$ cat src/rtl/sat_slew_limiter.sv
// Serial per-channel clamp and slew-rate limiter for FOC command vectors.
// One channel is processed per cycle. The result is held until downstream accepts it.
module sat_slew_limiter #(
    parameter int N = 16,
    parameter int F = 15,
    parameter int C = 3
) (
    input  logic                clk,
    input  logic                rst_n,
    input  logic                init,
    input  logic                in_valid,
    output logic                in_ready,
    input  logic [C*N-1:0]      in_data,
    input  logic signed [N-1:0] max,
    input  logic signed [N-1:0] min,
    input  logic signed [N-1:0] step,
    output logic                out_valid,
    input  logic                out_ready,
    output logic [C*N-1:0]      out_data,
    output logic [C-1:0]        sat_flags,
    output logic [C-1:0]        slew_flags
);

    localparam int CW = (C > 1) ? $clog2(C) : 1;

    if (C < 1) begin : g_bad_c
        $error("sat_slew_limiter: C must be >= 1");
    end
    if (F < 0 || F >= N) begin : g_bad_f
        $error("sat_slew_limiter: F must lie in [0, N-1]");
    end

    typedef enum logic [1:0] {IDLE, PROC, HOLD} state_t;

    state_t                state_reg, state_next;
    logic [CW-1:0]         ch_reg;
    logic [C*N-1:0]        data_reg;
    logic signed [N-1:0]   max_reg, min_reg, step_reg;
    logic                  init_reg;
    logic                  hist_valid_reg;
    logic                  in_ready_reg;
    logic signed [N-1:0]   prev_reg [C];
    logic [N-1:0]          out_reg  [C];
    logic                  sat_reg  [C];
    logic                  slew_reg [C];

    logic                  accept;
    logic                  last_ch;
    logic                  proc_wr;

    assign accept  = (state_reg == IDLE) && in_ready_reg && in_valid;
    assign last_ch = (ch_reg == CW'(C - 1));
    assign proc_wr = (state_reg == PROC);

    assign in_ready  = in_ready_reg;
    assign out_valid = (state_reg == HOLD);

    always_comb begin
        state_next = state_reg;
        case (state_reg)
            IDLE:    if (accept)    state_next = PROC;
            PROC:    if (last_ch)   state_next = HOLD;
            HOLD:    if (out_ready) state_next = IDLE;
            default:                state_next = IDLE;
        endcase
    end

    // Datapath for the channel currently addressed by ch_reg
    logic signed [N-1:0] x, c, y, prev;
    logic signed [N:0]   c_ext, prev_ext, d, s, up, dn;
    logic                bypass;

    always_comb begin
        x        = data_reg[ch_reg*N +: N];
        prev     = prev_reg[ch_reg];
        if (x > max_reg)      c = max_reg;
        else if (x < min_reg) c = min_reg;
        else                  c = x;
        c_ext    = {c[N-1], c};
        prev_ext = {prev[N-1], prev};
        d        = c_ext - prev_ext;
        s        = step_reg[N-1] ? '0 : {1'b0, step_reg};
        up       = prev_ext + s;
        dn       = prev_ext - s;
        bypass   = !hist_valid_reg || init_reg;
        // y stays between prev and c, so dropping the extension bit never wraps
        if (bypass)      y = c;
        else if (d > s)  y = up[N-1:0];
        else if (d < -s) y = dn[N-1:0];
        else             y = c;
    end

    always_ff @(posedge clk or negedge rst_n) begin
        if (!rst_n) begin
            state_reg      <= IDLE;
            in_ready_reg   <= 1'b0;
            ch_reg         <= '0;
            data_reg       <= '0;
            max_reg        <= '0;
            min_reg        <= '0;
            step_reg       <= '0;
            init_reg       <= 1'b0;
            hist_valid_reg <= 1'b0;
        end else begin
            state_reg    <= state_next;
            in_ready_reg <= (state_next == IDLE);
            if (accept) begin
                data_reg <= in_data;
                max_reg  <= max;
                min_reg  <= min;
                step_reg <= step;
                init_reg <= init;
                ch_reg   <= '0;
            end else if (proc_wr) begin
                ch_reg <= ch_reg + 1'b1;
            end
            if (proc_wr && last_ch) begin
                hist_valid_reg <= 1'b1;
            end
        end
    end

    for (genvar gi = 0; gi < C; gi++) begin : g_ch
        always_ff @(posedge clk or negedge rst_n) begin
            if (!rst_n) begin
                prev_reg[gi] <= '0;
                out_reg[gi]  <= '0;
                sat_reg[gi]  <= 1'b0;
                slew_reg[gi] <= 1'b0;
            end else if (proc_wr && (ch_reg == CW'(gi))) begin
                prev_reg[gi] <= y;
                out_reg[gi]  <= y;
                sat_reg[gi]  <= (c != x);
                slew_reg[gi] <= (y != c);
            end
        end
        assign out_data[gi*N +: N] = out_reg[gi];
        assign sat_flags[gi]       = sat_reg[gi];
        assign slew_flags[gi]      = slew_reg[gi];
    end

endmodule
$ cat config.mk
export PLATFORM = ihp-sg13g2
export DESIGN_NAME = sat_slew_limiter
export DESIGN_NICKNAME = d
export VERILOG_FILES = /design/src/rtl/sat_slew_limiter.sv
export SDC_FILE = /design/constraint.sdc
export NUM_CORES = 1
export LEC_CHECK = 0
export BUFFER_PORTS_ARGS = -buffer_cell sg13g2_buf_2
export CAP_MARGIN = 10
export CORE_AREA = 20 20 244 191
export CTS_CLUSTER_SIZE = 8
export DETAILED_ROUTE_END_ITERATION = 10
export DIE_AREA = 0 0 264 211
export GPL_TIMING_DRIVEN = 0
export PLACE_DENSITY = 0.87
export SLEW_MARGIN = 15
export SYNTH_ARGS = -nofsm -noshare
export SYNTH_HDL_FRONTEND = slang
export SYNTH_SLANG_ARGS = --single-unit
$ cat constraint.sdc
create_clock -name clk -period 8.4 [get_ports clk]
set_clock_uncertainty 0.1 [all_clocks]
set_input_delay 1.68 -clock clk [delete_from_list [all_inputs] [get_ports clk]]
set_output_delay 1.68 -clock clk [all_outputs]
set_load 0.02 [all_outputs]
==> results_dict.tcl, run 1 <==
set metrics [dict create \
    io_buffers 156 \
    tapCellCount 0 \
    setup_violations 0 \
    first_global_vias 14425 \
    routed_wl_mm 70.5 \
    fmax_ghz 0.130 \
    synth_cell_types 39 \
    row_count 44 \
    areaGrowthSynthToFinish_pct 15.4 \
    drv_cap 0 \
    start_util 0.648 \
    timing.setup.tns_ps 0 \
    cts_resized 0 \
    cts_setup_buffers 0 \
    holdCritPathClass "reg -> reg" \
    route.detailed.drc 0 \
    path_common_cell "buf_1" \
    die-area_sq_mm 0.0557 \
    grt_usage 0.162 \
    root_buffer "buf_8" \
    vias 14838 \
    yosys-top-cells-area "dfrbpq_1 (32%), mux2_1 (10%), o21ai_1 (6.7%), nand2_1 (5.6%), xnor2_1 (4.8%)" \
    r2r_end "out_data[13]" \
    htree_num_levels 5 \
    ys_ff_latch 157 \
    holdPathStages 2 \
    finish.net_count 2152 \
    multi_input_comb_area_sq_mm 0.0142 \
    cp_max_fo 8 \
    cp_num_buf_inv 20 \
    grt_setup_unrepaired "no" \
    reg2reg_depth 43 \
    clk_latency_ps 380 \
    syn_avg_cell_area_sq_um 13.9 \
    failed_checks "fanout limit" \
    route.metal4.wl_mm 6.43 \
    synth_area_sq_mm 0.0241 \
    hold_buffers 0 \
    mostFrequentLayoutCell "buf_1" \
    worst_path_dominant_cell_family "buffers and inverters" \
    fillerInstances 1628 \
    overflow 0 \
    rr_startpoint "ch_reg[1]" \
    cp.depth 43 \
    worst_path_largest_cell_delay_ps 360 \
    min_period_over_period 0.913 \
    min_to "prev_reg[11]" \
    core_sq_mm 0.0372 \
    critical_path.startpoint_type "flip-flop" \
    cts_tree "done" \
    via_per_inst 7.23 \
    synth_nets 1839 \
    die_height_um 211 \
    period_minus_slack_ps 7670 \
    layout_common_cells "buf_1 (246), nand2_1 (187), buf_2 (186)" \
    io_pins 157 \
    largest_reg_flops 48 \
    crit_required_ps 8560 \
    drtAntennaViolNets 0 \
    finalHoldViolCount 0 \
    top_layer "Metal5" \
    worst_slew_pin_slew_ps 429 \
    drt-pass1-iter-count 6 \
    ff2ff_setup_slack_ps 730 \
    slew_headroom 0.829 \
    gp_congestion 0.596 \
    yosysSeqAreaShare 0.319 \
    worstHoldStart "prev_reg[11]" \
    wl_metal3_mm 34.2 \
    cts_buffers 49 \
    syn_inst 1738 \
    cts_sinks 157 \
    antennaDiodeCount 0 \
    die_x_um 264 \
    dr.first_iter.drc_count 1495 \
    synth_area_leader_cell "dfrbpq_1" \
    cp_slowest_cell "a221oi_1" \
    path_clk_slew_ps 30 \
    layout-drive-gt1-share 0.140 \
    drt-metal2-wl_mm 29.0 \
    worstSetupPathType "reg -> reg" \
    slew_violations 0 \
    seqCellArea_sq_mm 0.00769 \
    crit_arrival_ps 7830 \
    hpwl_mm 55.7 \
    yosys.area.top_type_share 0.319 \
    endpoint_kind "flip-flop" \
    grt_pass1_wl_mm 104 \
    antenna_found_initial 0 \
    ys_warn_count 1 \
    cts_buffer_depth 3 \
    wl_per_cell_um 34.3 \
    drv_fanout 1 \
    status "complete, but fails checks" \
    grt_max_degree 17 \
]
==> cells in the mapped netlist (all sizes together) <==
cell	number
nand2b	39
and4	6
nand4	20
nor2b	50
a21o	50
dfrbpq	157
or4	9
and2	35
nand3b	5
a22oi	65
xnor2	80
nor3	55
o21ai	179
nand3	42
nor4	22
and3	17
a221oi	51
nor2	120
mux2	136
xor2	18
nand2	190
a21oi	107
buf	202
or2	23
inv	48
or3	12
==> final cells by class <==
class                           instances  share of cell area
Buffer                                202              0.0692
Clock buffer                           49              0.0540
Clock inverter                          3            0.000587
Inverter                               48             0.00939
Multi-Input combinational cell       1331               0.512
Sequential cell                       157               0.276
Timing Repair Buffer                  262              0.0785
==> worst reg2reg max path: cells and delay by family, from the launching register on <==
family | cells | stage delay, ps
AO/OA/AOI/OAI | 10 | 1900
XOR/XNOR | 3 | 510
buffers and inverters | 20 | 3330
flip-flops | 1 | 210
multiplexers | 3 | 640
AND/OR/NAND/NOR | 7 | 870
==> metal layers <==
layer	global-route usage	vias up
Metal1	-	6802
Metal2	0.346	6862
Metal3	0.292	1088
Metal4	0.0167	86
Metal5	0.00174	-
==> worst max-delay path by stage <==
stage | slack (ps) | from | end
final | 730 | ch_reg[1] | out_data[13]
after global routing | 510 | ch_reg[1] | prev_reg[13]
after CTS | 1000 | ch_reg[1] | out_data[13]
after detailed placement | 1090 | ch_reg[1] | out_data[13]
after global placement | 3100 | ch_reg[1] | slew_flags[1]
after floorplan | 4050 | ch_reg[1] | slew_flags[1]
==> through the flow <==
stage	setup slack [ps]	std cells	cell area, sq um	hold slack [ps]	utilization
final	728	2052	27800	198	0.748
after global placement	3100	1894	25500	182	0.687
after global routing	514	2052	27800	212	0.748
after floorplan	4050	1738	24100	171	-
after detailed placement	1090	2000	26300	188	0.707
after CTS	1000	2052	27800	198	0.748
==> cells by family after synthesis <==
group / count (synthesis) / share of synthesized area
simple gates: 645 / 0.234
compound gates: 452 / 0.195
buf+inv: 250 / 0.0907
flops: 157 / 0.319
mux: 136 / 0.102
xor+xnor: 98 / 0.0590
Power of run 1 is not shown: default switching activity piles up to over one toggle a cycle in this logic, so the estimate is an artifact.
==> inputs of run 2 (changes only) <==
--- a/config.mk
+++ b/config.mk
@@ -7,12 +7,12 @@
 export LEC_CHECK = 0
 export BUFFER_PORTS_ARGS = -buffer_cell sg13g2_buf_2
 export CAP_MARGIN = 10
-export CORE_AREA = 20 20 244 191
+export CORE_AREA = 20 20 251 197
 export CTS_CLUSTER_SIZE = 8
 export DETAILED_ROUTE_END_ITERATION = 10
-export DIE_AREA = 0 0 264 211
+export DIE_AREA = 0 0 271 217
 export GPL_TIMING_DRIVEN = 0
-export PLACE_DENSITY = 0.87
+export PLACE_DENSITY = 0.82
 export SLEW_MARGIN = 15
 export SYNTH_ARGS = -nofsm -noshare
 export SYNTH_HDL_FRONTEND = slang
==> results_dict.tcl, run 2 (same netlist as run 1, synthesis figures left out) <==
set metrics [dict create \
    timing.setup.tns_ps 0 \
    crit_required_ps 8560 \
    clk_latency_ps 370 \
    mostFrequentLayoutCell "buf_1" \
    dr.first_iter.drc_count 1209 \
    cts_setup_buffers 0 \
    layout_common_cells "buf_1 (247), nand2_1 (187), buf_2 (186)" \
    die_x_um 271 \
    core_sq_mm 0.0401 \
    start_util 0.602 \
    cts_sinks 157 \
    slew_violations 0 \
    grt_pass1_wl_mm 104 \
    slew_headroom 0.822 \
    die-area_sq_mm 0.0588 \
    place_area_sq_mm 0.0263 \
    drv_cap 0 \
    fillerInstances 1932 \
    gp_congestion 0.577 \
    grt_setup_unrepaired "no" \
    grt_usage 0.152 \
    overflow 0 \
    first_global_vias 14325 \
    layout-drive-gt1-share 0.140 \
    path_common_cell "buf_1" \
    drt-pass1-iter-count 5 \
    cp_num_buf_inv 20 \
    root_buffer "buf_8" \
    cts_buffers 49 \
    finalHoldViolCount 0 \
    period_minus_slack_ps 7720 \
    via_per_inst 7.07 \
    ff2ff_setup_slack_ps 680 \
    vias 14514 \
    cp_max_fo 8 \
    path_clk_slew_ps 30 \
    failed_checks "fanout limit" \
    antenna_found_initial 0 \
    status "complete, but fails checks" \
    drv_fanout 1 \
    antennaDiodeCount 0 \
    setup_violations 0 \
    wl_per_cell_um 34.0 \
    place_ws_ps 1040 \
    io_pins 157 \
    worst_path_dominant_cell_family "buffers and inverters" \
    crit_arrival_ps 7880 \
    routed_wl_mm 69.9 \
    drtAntennaViolNets 0 \
    critical_path.startpoint_type "flip-flop" \
    io_buffers 156 \
    cts_resized 0 \
    htree_num_levels 5 \
    finalWorstSetupSlack_ps 683 \
    worst_slew_pin_slew_ps 446 \
    holdCritPathClass "reg -> reg" \
    tapCellCount 0 \
    worstSetupPathType "reg -> reg" \
    finish.net_count 2153 \
    die_height_um 217 \
    min_period_over_period 0.919 \
    grt_max_degree 17 \
    areaGrowthSynthToFinish_pct 15.4 \
    hold_buffers 0 \
    cp_slowest_cell "a221oi_1" \
    row_count 46 \
    final_area_sq_mm 0.0278 \
    largest_reg_flops 48 \
    cts_tree "done" \
    hpwl_mm 56.2 \
    cts_buffer_depth 3 \
    fmax_ghz 0.130 \
    worst_path_largest_cell_delay_ps 380 \
    route.detailed.drc 0 \
    endpoint_kind "flip-flop" \
]
==> run 2: path summary, 6_finish.rpt <==
path | start | to | depth (start not counted)
hold reg to reg | out_data[28] | out_data[28] | 2
setup / recovery | ch_reg[1] | out_data[29] | 43
max in group asynchronous | rst_n | data_reg[16] | 5
setup reg to reg | ch_reg[1] | out_data[29] | 43
min in group asynchronous | rst_n | max_reg[2] | 3
hold / removal | out_data[28] | out_data[28] | 2
==> run 2: worst reg2reg max path: cells and delay by family (launching register included) <==
kind                   cells  stage delay, ps
XOR/XNOR                   3             550
multiplexers               3             630
flip-flops                 1             240
buffers and inverters     20            3280
AO/OA/AOI/OAI             10            1920
AND/OR/NAND/NOR            7             880
==> run 2: metal layers <==
| layer | vias up | wire length (um) | part of all wire | track usage |
|---|---|---|---|---|
| Metal1 | 6794 | - | - | - |
| Metal2 | 6674 | 29400 | 0.42 | 0.332 |
| Metal3 | 954 | 33800 | 0.48 | 0.269 |
| Metal4 | 92 | 5300 | 0.076 | 0.00714 |
| Metal5 | - | 1330 | 0.019 | 0.00639 |
==> run 2: through the flow <==
stage	cells	utilization	hold WS (ps)
4_1_cts	2053	0.695	199
6_report	2053	0.695	200
2_1_floorplan	1738	-	171
3_5_place_dp	2001	0.657	191
5_1_grt	2053	0.695	220
3_3_place_gp	1894	0.638	182
==> run 2: layout make-up <==
class,instances,area [sq um],share of cell area
Clock buffer,49,1500,0.0540
Buffer,202,1930,0.0692
Timing Repair Buffer,263,2190,0.0787
Sequential cell,157,7690,0.276
Clock inverter,3,16.3,0.000587
Inverter,48,261,0.00939
Multi-Input combinational cell,1331,14200,0.512
Power of run 2 is left out for the same reason.
==> inputs of run 3 (changes only) <==
==> config.mk (replaced) <==
export PLATFORM = ihp-sg13g2
export DESIGN_NAME = sat_slew_limiter
export DESIGN_NICKNAME = d
export VERILOG_FILES = /design/src/rtl/sat_slew_limiter.sv
export SDC_FILE = /design/constraint.sdc
export NUM_CORES = 1
export LEC_CHECK = 0
export BUFFER_PORTS_ARGS = -buffer_cell sg13g2_buf_4
export CAP_MARGIN = 10
export CORE_AREA = 20 20 305 237
export CTS_CLUSTER_SIZE = 8
export DETAILED_ROUTE_END_ITERATION = 10
export DIE_AREA = 0 0 325 257
export GPL_TIMING_DRIVEN = 0
export SLEW_MARGIN = 15
export SYNTH_ARGS = -nofsm -noshare
export SYNTH_HDL_FRONTEND = slang
export SYNTH_SLANG_ARGS = --single-unit
==> results_dict.tcl, run 3 (same netlist as run 1, synthesis figures left out) <==
set metrics [dict create \
    finalWorstSetupSlack_ps 728 \
    holdPathStages 1 \
    cts_resized 0 \
    core_sq_mm 0.0603 \
    worstSetupPathType "reg -> reg" \
    die-area_sq_mm 0.0835 \
    cp_max_fo 8 \
    ff2ff_setup_slack_ps 730 \
    gp_congestion 0.545 \
    antennaDiodeCount 0 \
    vias 13909 \
    cp_slowest_cell "a221oi_1" \
    areaGrowthSynthToFinish_pct 21.9 \
    first_global_vias 14279 \
    wl_metal3_mm 37.4 \
    cts_buffers 49 \
    fmax_ghz 0.130 \
    route.detailed.drc 0 \
    route.metal4.wl_mm 3.22 \
    slew_violations 0 \
    drt-pass1-iter-count 4 \
    die_height_um 257 \
    holdWs_ps 205 \
    cts_tree "done" \
    failed_checks "fanout limit" \
    grt_usage 0.113 \
    path_common_cell "buf_1" \
    die_x_um 325 \
    r2r_end "out_data[29]" \
    worstHoldStart "hist_valid_reg" \
    layout_common_cells "buf_1 (247), nand2_1 (187), o21ai_1 (179)" \
    root_buffer "buf_16" \
    mostFrequentLayoutCell "buf_1" \
    drt-metal2-wl_mm 31.3 \
    rr_startpoint "ch_reg[1]" \
    cts_setup_buffers 0 \
    antenna_found_initial 0 \
    drv_fanout 1 \
    via_per_inst 6.77 \
    hpwl_mm 60.6 \
    finalHoldViolCount 0 \
    routed_wl_mm 72.7 \
    grt_pass1_wl_mm 107 \
    reg2reg_depth 43 \
    critical_path.startpoint_type "flip-flop" \
    largest_reg_flops 48 \
    hold_buffers 0 \
    period_minus_slack_ps 7670 \
    place_area_sq_mm 0.0272 \
    holdCritPathClass "reg -> reg" \
    tapCellCount 0 \
    dr.first_iter.drc_count 922 \
    min_to "hist_valid_reg" \
    drtAntennaViolNets 0 \
    grt_setup_unrepaired "no" \
    row_count 56 \
    status "complete, but fails checks" \
    worst_path_largest_cell_delay_ps 320 \
    grt_max_degree 17 \
    path_clk_slew_ps 20 \
    endpoint_kind "flip-flop" \
    crit_arrival_ps 7750 \
    io_pins 157 \
    worst_slew_pin_slew_ps 396 \
    final_area_sq_mm 0.0294 \
    start_util 0.400 \
    overflow 0 \
    place_ws_ps 924 \
    setup_violations 0 \
    drv_cap 0 \
    wl_per_cell_um 35.4 \
    layout-drive-gt1-share 0.140 \
    timing.setup.tns_ps 0 \
    crit_required_ps 8480 \
    finish.net_count 2153 \
    min_period_over_period 0.913 \
    io_buffers 156 \
    clk_latency_ps 300 \
    cts_sinks 157 \
    cts_buffer_depth 3 \
    htree_num_levels 5 \
    fillerInstances 3561 \
    slew_headroom 0.842 \
]
## run 3: cell count changes in the layout (fill, tap and decap cells not counted)
cell	previous run	this run
buf_8	42	9
buf_4	20	176
buf_16	19	52
buf_2	186	30
## run 3: routing by layer
layer   track usage  part of all wire  vias to the layer above
Metal5      0.00297            0.0095                        -
Metal4      0.00244             0.044                       35
Metal3        0.209              0.52                      559
Metal2        0.238              0.43                     6512
Metal1            -                 -                     6803
## run 3: metrics by stage
step,instances,utilization
2_1_floorplan,1738,-
6_report,2053,0.488
3_5_place_dp,2001,0.451
4_1_cts,2053,0.488
3_3_place_gp,1894,0.438
5_1_grt,2053,0.488
## run 3: worst max path at each step
stage / from / end / slack, ps / cells after the start
floorplan: ch_reg[1] / slew_flags[1] / 4050 / 34
global placement: ch_reg[1] / slew_flags[2] / 2980 / 32
detailed placement: ch_reg[1] / prev_reg[13] / 920 / 43
CTS: ch_reg[1] / out_data[29] / 910 / 43
global route: ch_reg[1] / out_data[29] / 450 / 43
finish: ch_reg[1] / out_data[29] / 730 / 43
## run 3: layout make-up
cell class / count / area (sq um) / share of cell area
flip-flops and latches: 157 / 7690 / 0.262
clock inverters: 3 / 16.3 / 0.000555
repair buffers: 263 / 3040 / 0.103
clock buffers: 49 / 2220 / 0.0756
multi-input cells: 1331 / 14200 / 0.484
inverters: 48 / 261 / 0.00889
plain buffers: 202 / 1930 / 0.0655
## run 3: worst max-delay path: cells and delay by family (launching register included)
family	cells	cell delay, ps
AO/OA/AOI/OAI	10	1790
flip-flops	1	210
multiplexers	3	640
buffers and inverters	20	3360
XOR/XNOR	3	530
AND/OR/NAND/NOR	7	870
Power of run 3 is left out for the same reason.
